--- config.mk ---
export PLATFORM = asap7
export DESIGN_NAME = otter_intr_ctrl
export DESIGN_NICKNAME = d
export VERILOG_FILES = /design/src/rtl/otter_intr_ctrl.sv
export SDC_FILE = /design/constraint.sdc
export NUM_CORES = 1
export LEC_CHECK = 0
export BUFFER_PORTS_ARGS = -buffer_cell BUFx4_ASAP7_75t_R
export CORE_MARGIN = 1.2
export CORE_UTILIZATION = 50
export CORNER = BC
export CTS_BUF_LIST = BUFx8_ASAP7_75t_R
export CTS_CLUSTER_DIAMETER = 10
export DETAILED_ROUTE_END_ITERATION = 12
export PLACE_DENSITY = 0.82
export SETUP_SLACK_MARGIN = 5.0
export SYNTH_ARGS = -nofsm -noshare
export SYNTH_HDL_FRONTEND = slang
export SYNTH_SLANG_ARGS = --single-unit
export TNS_END_PERCENT = 1
--- constraint.sdc ---
# times in ps, capacitances in fF
create_clock -name clk -period 180 [get_ports clk]
set_input_delay 27 -clock clk [delete_from_list [all_inputs] [get_ports clk]]
set_output_delay 27 -clock clk [all_outputs]
set_load 2 [all_outputs]
--- src/rtl/otter_intr_ctrl.sv ---
// OTTER interrupt controller: synchronizes IRQ lines, latches pending events, and raises a
// single prioritized request to the CPU FSM, then tracks the in-service source until mret.
module otter_intr_ctrl #(
    parameter int unsigned N_SRC = 4
) (
    input  logic             clk,
    input  logic             RST_N,
    input  logic [N_SRC-1:0] IRQ_IN,
    input  logic             MIE,
    input  logic             INT_TAKEN,
    input  logic             mret_exec,
    input  logic             CFG_WE,
    input  logic [1:0]       CFG_ADDR,
    input  logic [31:0]      CFG_WD,
    output logic [31:0]      CFG_RD,
    output logic             INTR,
    output logic [2:0]       INT_ID,
    output logic             ACTIVE
);

    localparam int unsigned ID_W = 3;

    typedef enum logic [1:0] {
        IDLE    = 2'd0,
        REQ     = 2'd1,
        SERVICE = 2'd2
    } state_t;

    state_t           state;
    logic [N_SRC-1:0] s1, s2, s2_d;
    logic [N_SRC-1:0] enable, mode, pending;
    logic [N_SRC-1:0] elig, id_oh, w1c, edge_clr, pend_nxt;
    logic [ID_W-1:0]  sel_id;
    logic             cur_elig;
    logic             taken_req;
    logic             unused_wd;

    assign unused_wd = ^CFG_WD[31:N_SRC];

    assign elig      = pending & enable;
    assign taken_req = (state == REQ) && INT_TAKEN;
    assign w1c       = (CFG_WE && (CFG_ADDR == 2'd2)) ? CFG_WD[N_SRC-1:0] : '0;
    assign edge_clr  = w1c | (taken_req ? id_oh : '0);
    assign cur_elig  = |(elig & id_oh);

    // Level sources mirror the synchronized line; edge sources latch until cleared, set wins.
    assign pend_nxt = (mode & s2) | (~mode & ((s2 & ~s2_d) | (pending & ~edge_clr)));

    // Lowest eligible index wins; one-hot of the held ID for pending clear and withdraw.
    always_comb begin
        sel_id = '0;
        id_oh  = '0;
        for (int i = int'(N_SRC) - 1; i >= 0; i--) begin
            if (elig[i]) sel_id = ID_W'(i);
        end
        for (int i = 0; i < int'(N_SRC); i++) begin
            id_oh[i] = (INT_ID == ID_W'(i));
        end
    end

    always_ff @(posedge clk or negedge RST_N) begin
        if (!RST_N) begin
            s1      <= '0;
            s2      <= '0;
            s2_d    <= '0;
            pending <= '0;
            enable  <= '0;
            mode    <= '0;
        end else begin
            s1      <= IRQ_IN;
            s2      <= s1;
            s2_d    <= s2;
            pending <= pend_nxt;
            if (CFG_WE && (CFG_ADDR == 2'd0)) enable <= CFG_WD[N_SRC-1:0];
            if (CFG_WE && (CFG_ADDR == 2'd1)) mode   <= CFG_WD[N_SRC-1:0];
        end
    end

    // Request/service FSM; INT_TAKEN outranks a withdraw while requesting.
    always_ff @(posedge clk or negedge RST_N) begin
        if (!RST_N) begin
            state  <= IDLE;
            INTR   <= 1'b0;
            ACTIVE <= 1'b0;
            INT_ID <= '0;
        end else begin
            case (state)
                IDLE: begin
                    if (MIE && (|elig)) begin
                        state  <= REQ;
                        INT_ID <= sel_id;
                        INTR   <= 1'b1;
                    end
                end
                REQ: begin
                    if (INT_TAKEN) begin
                        state  <= SERVICE;
                        INTR   <= 1'b0;
                        ACTIVE <= 1'b1;
                    end else if (!MIE || !cur_elig) begin
                        state <= IDLE;
                        INTR  <= 1'b0;
                    end
                end
                SERVICE: begin
                    if (mret_exec) begin
                        state  <= IDLE;
                        ACTIVE <= 1'b0;
                    end
                end
                default: begin
                    state  <= IDLE;
                    INTR   <= 1'b0;
                    ACTIVE <= 1'b0;
                end
            endcase
        end
    end

    always_comb begin
        CFG_RD = '0;
        case (CFG_ADDR)
            2'd0:    CFG_RD = 32'(enable);
            2'd1:    CFG_RD = 32'(mode);
            2'd2:    CFG_RD = 32'(pending);
            default: CFG_RD = {15'd0, INTR, 5'd0, INT_ID, 6'd0, 2'(state)};
        endcase
    end

endmodule

### Word level (Yosys, flattened, before mapping)

Cells that the tools add are included.

* $add $sub $neg: 0
* $mul: 0
* divide/modulo/power cells: 0
* $lt $le $gt $ge: 0
* equal/unequal tests: 11
* shift-type cells: 0
* multiplexer cells: 19
* bitwise operators: 14
* reductions and logical operators: 17

Operator list (number)
* $pmux W17 S3: 1
* $and A4 B4 Y4: 6
* $mux W2: 7
* $not A4 Y4: 3
* $or A4 B4 Y4: 3
* $reduce_and A3 Y1: 3
* $mux W4: 2
* $reduce_or A4 Y1: 2
* $eq A3 B2 Y1 const B: 2
* $ne A2 B2 Y1 const B: 3
* $pmux W1 S3: 2
* $pmux W2 S3: 1
* $logic_and A1 B1 Y1: 5
* $mux W1: 5
* $eq A2 B1 Y1 const B: 2
* $eq A2 B2 Y1 const B: 2
* $logic_not A2 Y1: 2
* $eq A3 B1 Y1 const B: 1
* $logic_not A3 Y1: 1
* $mux W3: 1
* $ne A3 B2 Y1 const B: 1
* $logic_not A1 Y1: 2
* $not A1 Y1: 2
* $reduce_and A2 Y1: 1
* $logic_or A1 B1 Y1: 1

* bits in registers: 31
* latch bits: 0
* bits in writable memories: 0
* bits in read-only memories: 0
* input port bits: 44
* output and inout port bits: 37
* word-level logic and storage cells: 71
* memories: 0

### Logic depth before layout (Yosys ltp)

Gate-level depths: netlist (run 1).

* depth in word-level cells: 9
* gate-level depth with buffers: 5
* gate-level depth less buffers: 4

### Worst setup path before layout (run 1)

No wires, ideal clock.

* kind: register to register
* start: register INT_ID[1]
* end: register state[0]
* library setup time: 15.1 ps
* data arrival time: 154.4 ps
* data required time: 164.9 ps
* setup slack: 10.5 ps
* cell stages (with the launch flop): 5
* path buffers: 0
* period minus slack after synthesis: 169.5 ps
* path through: DFFASRHQNx1 > OR3x1 > OA211x2 > OR5x1 > NAND2x1

* longest elaborated chain between the ends: 7
* elaborated cells on any way between the ends: 10
* those cells by class: eq/ne (4); bitwise (1); reduce/logical (5)

RTL lines
* start, declared: RTL line 17 `output logic [2:0] INT_ID,`
* start signal, assigned: RTL line 91 `INT_ID <= sel_id;`
* $eq A3 B1 Y1 (tied with other cells): RTL line 57 `id_oh[i] = (INT_ID == ID_W'(i));`
* $and A4 B4 Y4 *: RTL line 44 `assign cur_elig = |(elig & id_oh);`
* $reduce_or A4 Y1 *: RTL line 44
* $logic_not A1 Y1 *: RTL line 100 `end else if (!MIE || !cur_elig) begin`
* $logic_or A1 B1 Y1 *: RTL line 100
* $ne A3 B2 Y1 (no source line) *
* $reduce_and A3 Y1 (no source line) *
* end signal, assigned: RTL line 97 `state <= SERVICE;`
* end signal, assigned: RTL line 101 `state <= IDLE;`
* end signal, assigned: RTL line 107 `state <= IDLE;`
* end, declared: RTL line 29 `state_t state;`

Every way passes the cells marked *; elsewhere a longest branch is shown, timed or not.
A chain may end at the register's enable or synchronous reset.

### Worst setup path in the final report (run 1)

* start: register pending[1]
* end: output CFG_RD[1]

* longest elaborated chain between the ends: 1

RTL lines
* start, declared: RTL line 31 `logic [N_SRC-1:0] enable, mode, pending;`
* start signal, assigned: RTL line 73 `pending <= pend_nxt;`
* $pmux W17 S3: RTL line 122 `case (CFG_ADDR)`
* end, declared: RTL line 15 `output logic [31:0] CFG_RD,`

No other way between the ends.

==> impl_metrics.yaml, run 1 <==
timing:
  period_needed_ps: 177
  max_freq_mhz: 5640
  post-route-period-util_pct: 98.6
  worst_slew_pin_slew_ps: 58.9
  hold_viol_final: 0
  drv_slew: 0
  rsz0062_at_grt: "true"
  slew-limit-headroom_pct: 81.6
  setup_viol: 0
  fin_skew_ps: 1.17
finish:
  finalNetCount: 296
  mostFrequentLayoutCells: "DFFASRHQNx1, TIEHIx1, INVx1"
  final_core_util_pct: 69.5
  fill_cells: 247
  n_antenna_cell: 0
  drive_gt1_share_pct: 28.9
  fin_area_um2: 30.4
  area_delta_synth_final_pct: 30.0
  instances_no_fill: 301
place:
  portBuffers: 26
  dp_hpwl_um: 357
  dp.cells: 285
  dpl_cell_area_um2: 28.6
  gp_congestion: 0.497
die:
  core_region_area_um2: 43.7
  start_util_pct: 53.5
  die-area_um2: 85.4
  ios: 81
  rows: 24
  die_w_um: 9.24
  die_h_um: 9.24
detailed_routing:
  vias: 1705
  wl_per_cell_um: 1.50
  wirelength_um: 453
  drc: 0
  drt_first_pass_iters: 4
  drtIter0Drc: 44
  drtAntennaViolNets: 0
  route.m3.wl_um: 215
  dr_wl_m4_um: 59
  m2Wirelength_um: 147
  viasPerCell: 5.66
setup_path:
  critical_path_class: "reg2out"
  path_max_fanout: 4
  path_cells: "BUFx3 -> NOR2x1 -> AO21x1 -> AO21x1 -> BUFx4f"
  slowest_delay_ps: 42
  worst_ep_arrival_time_ps: 150
  cp.required_ps: 153
  start_kind: "flop"
  path_common_cell: "AO21x1"
  worstRegToRegCells: 4
  crit_path_top_delay_cell: "DFFASRHQNx1"
  endpoint_kind: "output port"
synthesis:
  netlist_area_um2: 23.4
  syn_avg_cell_area_um2: 0.133
  yosysUniqueCellTypes: 24
  synth_warnings: 1
  synth-seq-area-share_pct: 48.6
  synth_top_area_cell: "DFFASRHQNx1"
  synth_seq_cells: 30
  yosys-top-cells-area: "DFFASRHQNx1, BUFx2, NAND2x1, AO21x1, INVx1"
  synth_cells: 176
  synth_top_area_share_pct: 48.6
grt:
  grt_max_degree: 31
  grt_pass1_vias: 1621
  track_usage_pct: 7.00
  grt_pass1_wl_um: 742
  grt-ovfl-total: 0
cts:
  cts_made_buffers: 5
  cts_buffer_depth: 2
  cts_tree: "built"
  insertion_delay_ps: 35
  cts.sinks: 30
  h-tree-depth: 2
  clk_pin_slew_worst_paths_ps: 10
  clock-root-buffer: "BUFx8"
power:
  ir_worst_vdd_mv: 6.72
  power_density_nw_per_um2: 30400
  p_leak_nw: 13.7
flow_run:
  drv_cap: 0
hold_path:
  hp-class: "in2async"
outcome:
  status: "complete, no violations"
cells by family after synthesis:
family | synth area share, %
AO/OA/AOI/OAI | 18.4
buffers and inverters | 14.6
flip-flops | 48.6
other | 0.374
AND/OR/NAND/NOR | 18.0
worst paths after layout:
| check | endpoint | start | slack [ps] |
|---|---|---|---|
| setup / recovery | CFG_RD[1] | pending[1] | 3 |
| hold / removal | INTR | RST_N | 1 |
| setup reg to reg | state[0] | INT_ID[1] | 13 |
| hold reg to reg | s2[0] | s1[0] | 32 |
| max in group asynchronous | s2_d[2] | RST_N | 164 |
| min in group clk | s1[3] | IRQ_IN[3] | 7 |
Yosys cell counts (all sizes together):
cell type / instances
NAND2: 18
OR5: 1
NOR2: 8
OAI21: 2
TIELO: 1
AND3: 4
NAND3: 1
AO32: 1
OA211: 5
AO21: 17
TIEHI: 1
AND4: 5
OR2: 3
OR3: 4
DFFASRHQN: 30
AND2: 2
OA22: 2
OA21: 7
OAI22: 2
AO221: 4
BUF: 29
INV: 29
layer usage:
metal	up-vias	GRT usage [%]	share of wire [%]
M1	644	-	-
M4	34	3.35	13
M5	0	3.83	6.8
M6	0	0	0
M2	911	14.1	32
M7	-	0	0
M3	116	13.1	47
power breakdown:
group          internal (W)  switching, W
clock network      0.000153     0.0000907
logic              0.000191      0.000175
registers          0.000277     0.0000375
flip-flops by register name, indices dropped and copies added (netlist names):
| register | cells |
|---|---|
| pending | 4 |
| enable | 4 |
| s1 | 4 |
| s2 | 4 |
| state | 2 |
| ACTIVE | 1 |
| mode | 4 |
| s2_d | 4 |
| INT_ID | 2 |
| INTR | 1 |
stage by stage:
step                      worst slack [ps]  setup TNS [ps]  total power, W  hold WS, ps
after global placement                15.1               0        0.000665         31.1
after CTS                             1.79               0        0.000926         2.01
after global routing                 -2.61           -2.84        0.000957         1.03
after floorplan                       10.5               0        0.000559         10.1
final                                 2.57               0        0.000924        0.973
after detailed placement              14.4               0        0.000670         31.5
area by class of cell:
type,count,area [µm²],share of cell area [%]
sequential,30,11.4,37.4
multi-input combinational,86,8.51,28.0
timing repair buffer,44,4.21,13.9
tie,56,2.45,8.06
tap,48,1.40,4.60
inverter,29,1.30,4.27
clock buffer,6,1.05,3.45
clock inverter,2,0.102,0.336
critical path, delay by kind of cell, from the launching register on:
| family | cells | cell delay [ps] |
|---|---|---|
| flops | 1 | 42 |
| simple gates | 1 | 7 |
| buf+inv | 2 | 32 |
| compound gates | 2 | 32 |
what timing repair did:
item                       4_1_cts  5_1_grt
hold buffers                     4        0
setup buffers                    4        0
hold endpoints to repair         4        0
resized for setup                2        1
setup endpoints to repair        3        4
Note: power is estimated with default switching activity, not from simulation.
==> run 2, diff against run 1 <==
--- a/config.mk
+++ b/config.mk
@@ -6,13 +6,15 @@
 export NUM_CORES = 1
 export LEC_CHECK = 0
 export BUFFER_PORTS_ARGS = -buffer_cell BUFx4_ASAP7_75t_R
-export CORE_MARGIN = 1.2
-export CORE_UTILIZATION = 50
+export CAP_MARGIN = 40
+export CELL_PAD_IN_SITES_DETAIL_PLACEMENT = 0
+export CELL_PAD_IN_SITES_GLOBAL_PLACEMENT = 1
+export CORE_UTILIZATION = 37
 export CORNER = BC
 export CTS_BUF_LIST = BUFx8_ASAP7_75t_R
 export CTS_CLUSTER_DIAMETER = 10
 export DETAILED_ROUTE_END_ITERATION = 12
-export PLACE_DENSITY = 0.82
+export PLACE_DENSITY = 0.81
 export SETUP_SLACK_MARGIN = 5.0
 export SYNTH_ARGS = -nofsm -noshare
 export SYNTH_HDL_FRONTEND = slang
==> impl_metrics.yaml, run 2 (synthesized netlist as in run 1, its figures left out) <==
power:
  sw_frac_of_total_pct: 33.5
  switching_power_w: 0.000301
  seq_power_share_pct: 35.6
  p_leak_nw: 13.7
  power_density_nw_per_um2: 29400
  power_frac_clock_pct: 23.9
  combPwrFrac_pct: 40.4
  ir_worst_vdd_mv: 5.51
  p_int_w: 0.000598
outcome:
  status: "finished with violations"
  violations: "negative hold slack"
timing:
  rsz0062_at_grt: "true"
  hold_viol_final: 1
  slew-limit-headroom_pct: 81.0
  post-route-period-util_pct: 97.7
  fin_skew_ps: 1.44
  worst_slew_pin_slew_ps: 60.8
  timing.hold.ws_ps: -0.148
  period_needed_ps: 176
  setup_viol: 0
  max_freq_mhz: 5690
  drv_slew: 0
  final.setup.worst_slack_ps: 4.15
grt:
  grt_max_degree: 31
  grt-ovfl-total: 0
  grt_pass1_vias: 1603
  track_usage_pct: 5.85
  grt_pass1_wl_um: 724
finish:
  final_core_util_pct: 49.6
  n_antenna_cell: 0
  drive_gt1_share_pct: 28.9
  mostFrequentLayoutCells: "DFFASRHQNx1, TIEHIx1, INVx1"
  area_delta_synth_final_pct: 30.9
  finalNetCount: 297
setup_path:
  timing.rr.end: "state[0]"
  worstReg2RegStart: "INT_ID[1]"
  rrSetupSlack_ps: 9
  crit_path_top_delay_cell: "DFFASRHQNx1"
  start_kind: "flop"
  worstRegToRegCells: 4
  worst_ep_arrival_time_ps: 149
  critical_path_class: "reg2out"
  endpoint_kind: "output port"
  slowest_delay_ps: 47
  path_max_fanout: 3
  path_cells: "NAND2x1 -> OA211x2 -> AO21x1 -> BUFx4f"
  cp.required_ps: 153
die:
  die_h_um: 9.95
  rows: 29
  die-area_um2: 99.0
  die_w_um: 9.95
  core_region_area_um2: 61.7
  ios: 81
  start_util_pct: 37.9
place:
  dp_hpwl_um: 340
  gp_congestion: 0.506
  place_ws_ps: 10.6
  portBuffers: 26
hold_path:
  hp-class: "in2async"
cts:
  cts_buffer_depth: 2
  h-tree-depth: 2
  insertion_delay_ps: 35
  cts.sinks: 30
  cts_made_buffers: 5
  clk_pin_slew_worst_paths_ps: 10
  cts_tree: "built"
  clock-root-buffer: "BUFx8"
detailed_routing:
  drt_first_pass_iters: 3
  wirelength_um: 455
  wl_per_cell_um: 1.46
  drc: 0
  drtAntennaViolNets: 0
  viasPerCell: 5.44
  drtIter0Drc: 25
  vias: 1693
flow_run:
  drv_cap: 0
==> run 2: cell type report <==
cell class,count,area [µm²]
timing repair buffer,45,4.30
clock inverter,2,0.0875
inverter,29,1.31
fill,364,31.1
sequential,30,11.4
clock buffer,5,0.875
multi-input combinational,86,8.51
tap,58,1.69
tie,56,2.45
==> run 2: metal layers <==
metal | wire [µm] | track usage, % | share of wire, %
M3 | 209 | 10.9 | 46
M6 | 0 | 0 | 0
M7 | 0 | 0 | 0
M4 | 45 | 3.10 | 9.9
M2 | 177 | 12.4 | 39
M5 | 22 | 2.46 | 4.8
==> run 2: metrics by stage <==
step	std cells	setup TNS, ps	hold slack (ps)	cell area, µm²	total power (W)
2_1_floorplan	230	0	10.1	25.7	0.000559
3_3_place_gp	292	0	31.2	28.6	0.000662
3_5_place_dp	292	0	31.1	28.6	0.000664
4_1_cts	306	-0.585	2.26	30.2	0.000892
5_1_grt	311	-2.64	0.980	30.6	0.000927
6_report	311	0	-0.148	30.6	0.000899
==> run 2: worst max-delay path: cells and delay by family, from the launching register on <==
| kind | cells | cell delay (ps) |
|---|---|---|
| buffers and inverters | 1 | 14 |
| and+or+nand+nor | 1 | 7 |
| AOI/OAI and AO/OA | 2 | 44 |
| DFF | 1 | 47 |
==> run 2: power groups by stage <==
| stage | clock network (W) | logic [W] | registers (W) |
|---|---|---|---|
| after global routing | 0.000225 | 0.000379 | 0.000324 |
| final | 0.000215 | 0.000364 | 0.000321 |
| after CTS | 0.000219 | 0.000351 | 0.000323 |
| after global placement | 0 | 0.000329 | 0.000333 |
| after detailed placement | 0 | 0.000331 | 0.000333 |
| after floorplan | 0 | 0.000226 | 0.000333 |
==> run 2: worst max path at each step <==
stage	from	end	depth (start not counted)
finish	mode[1]	CFG_RD[1]	4
global route	mode[3]	CFG_RD[3]	4
CTS	mode[1]	CFG_RD[1]	4
detailed placement	INT_ID[1]	state[0]	4
global placement	INT_ID[1]	state[0]	4
floorplan	INT_ID[1]	state[0]	4
==> run 2: repair_timing <==
item | CTS | global route
setup buffers | 3 | 5
hold buffers | 4 | 0
resized for setup | 4 | 0
cloned | 0 | 0
pin swaps | 2 | 0
endpoints found under the hold margin | 4 | 0
setup endpoints to repair | 4 | 4
==> run 3, diff against run 2 <==
==> constraint.sdc (replaced) <==
# times in ps, capacitances in fF
create_clock -name clk -period 180 [get_ports clk]
set_input_delay 9 -clock clk [delete_from_list [all_inputs] [get_ports clk]]
set_output_delay 9 -clock clk [all_outputs]
set_load 2 [all_outputs]
==> impl_metrics.yaml, run 3 (synthesized netlist as in run 1, its figures left out) <==
outcome:
  status: "complete, no violations"
power:
  power_density_nw_per_um2: 28900
  ir_worst_vdd_mv: 5.72
  p_leak_nw: 13.7
cts:
  post_cts_resized: 0
  h-tree-depth: 2
  cts_tree: "built"
  clk_pin_slew_worst_paths_ps: 10
  cts_made_buffers: 5
  insertion_delay_ps: 35
  clock-root-buffer: "BUFx8"
  cts_buffer_depth: 2
  cts.sinks: 30
timing:
  setup_viol: 0
  worst_slew_pin_slew_ps: 104
  max_freq_mhz: 5890
  fin_skew_ps: 1.30
  slew-limit-headroom_pct: 67.4
  post-route-period-util_pct: 94.3
  period_needed_ps: 170
  totalNegativeSetupSlack_ps: 0
  rsz0062_at_grt: "false"
  hold_viol_final: 0
  drv_slew: 0
grt:
  grt_max_degree: 31
  grt_pass1_wl_um: 735
  grt-ovfl-total: 0
  grt_pass1_vias: 1705
  track_usage_pct: 5.81
setup_path:
  cp.required_ps: 171
  critical_path_class: "reg2out"
  critPathTopFamily: "flip-flops"
  path_cells: "INVx1 -> AO21x1 -> AO21x1 -> BUFx4"
  path_max_fanout: 7
  worst_ep_arrival_time_ps: 161
  crit_path_top_delay_cell: "DFFASRHQNx1"
  slowest_delay_ps: 56
  path_common_cell: "AO21x1"
  worst-path-buf-inv: 2
  endpoint_kind: "output port"
  start_kind: "flop"
die:
  start_util_pct: 37.9
  die-area_um2: 99.0
  die_w_um: 9.95
  rows: 29
  die_h_um: 9.95
  ios: 81
  core_region_area_um2: 61.7
detailed_routing:
  drc: 0
  drtAntennaViolNets: 0
  wl_per_cell_um: 1.45
  drt_first_pass_iters: 4
  vias: 1704
  drtIter0Drc: 27
  viasPerCell: 5.41
  wirelength_um: 456
hold_path:
  hp-class: "in2reg"
finish:
  fill_cells: 350
  n_antenna_cell: 0
  finalNetCount: 301
  mostFrequentLayoutCells: "DFFASRHQNx1, TIEHIx1, INVx1"
  area_delta_synth_final_pct: 31.5
  final_core_util_pct: 49.8
  drive_gt1_share_pct: 29.6
place:
  dp_hpwl_um: 345
  gp_congestion: 0.504
  portBuffers: 26
flow_run:
  drv_cap: 0
==> run 3: cell types whose count changed in the layout (fill, tap and decap cells not counted) <==
cell / change
INVx1: +1
BUFx4f: -3
INVx2: -1
BUFx4: +3
BUFx2: +10
BUFx3: -6
==> run 3: path summary, 6_finish.rpt <==
check | startpoint | end | slack, ps | cells after the start
setup / recovery | state[1] | CFG_RD[1] | 10 | 4
hold / removal | mret_exec | ACTIVE | 2 | 3
setup reg to reg | INT_ID[1] | state[0] | 12 | 5
hold reg to reg | s1[1] | s2[1] | 32 | 1
max in group asynchronous | RST_N | state[1] | 140 | 3
min in group asynchronous | RST_N | s2_d[1] | 15 | 3
==> run 3: through the flow <==
step / worst slack (ps) / power (W) / cells / cell area, µm² / hold slack, ps
after global placement: 15.4 / 0.000658 / 291 / 28.5 / 15.2
after CTS: 5.04 / 0.000885 / 313 / 30.6 / 1.72
after floorplan: 10.5 / 0.000559 / 230 / 25.7 / -7.90
after global routing: 5.36 / 0.000918 / 315 / 30.7 / 1.61
final: 10.3 / 0.000889 / 315 / 30.7 / 2.05
after detailed placement: 14.4 / 0.000660 / 291 / 28.5 / 15.3
==> run 3: layout make-up <==
type / count / area [µm²] / area share [%]
Clock buffer: 5 / 0.875 / 2.84
Timing Repair Buffer: 49 / 4.46 / 14.5
Sequential cell: 30 / 11.4 / 37.0
Inverter: 29 / 1.30 / 4.22
Tap cell: 58 / 1.69 / 5.50
Clock inverter: 2 / 0.0875 / 0.284
Tie cell: 56 / 2.45 / 7.97
Multi-Input combinational cell: 86 / 8.51 / 27.7
==> run 3: timing repair <==
action	in CTS	in global routing
endpoints found under the setup margin	1	1
gates cloned	0	0
pin swaps	0	0
hold buffers	14	0
endpoints found under the hold margin	39	0
setup buffers	1	2
==> run 3: routing by layer <==
layer  track usage (%)  wire (µm)  part of all wire, %
M2                12.1        168                   37
M3                11.3        212                   46
M4                3.02         50                   11
M5                2.16         23                  5.0
M6                   0          0                    0
M7                   0          0                    0
==> run 3: report_power, final <==
| part | internal [W] | switching [W] |
|---|---|---|
| clock network | 0.000128 | 0.0000848 |
| logic | 0.000187 | 0.000162 |
| registers | 0.000277 | 0.0000496 |
| total | 0.000592 | 0.000296 |
==> run 3: worst reg2reg max path: stages, from the launching register on <==
cell and delay, ps:
DFFASRHQNx1 50, BUFx3 21, INVx2 8, OA211x2 23, OR5x1 39, NAND2x1 13
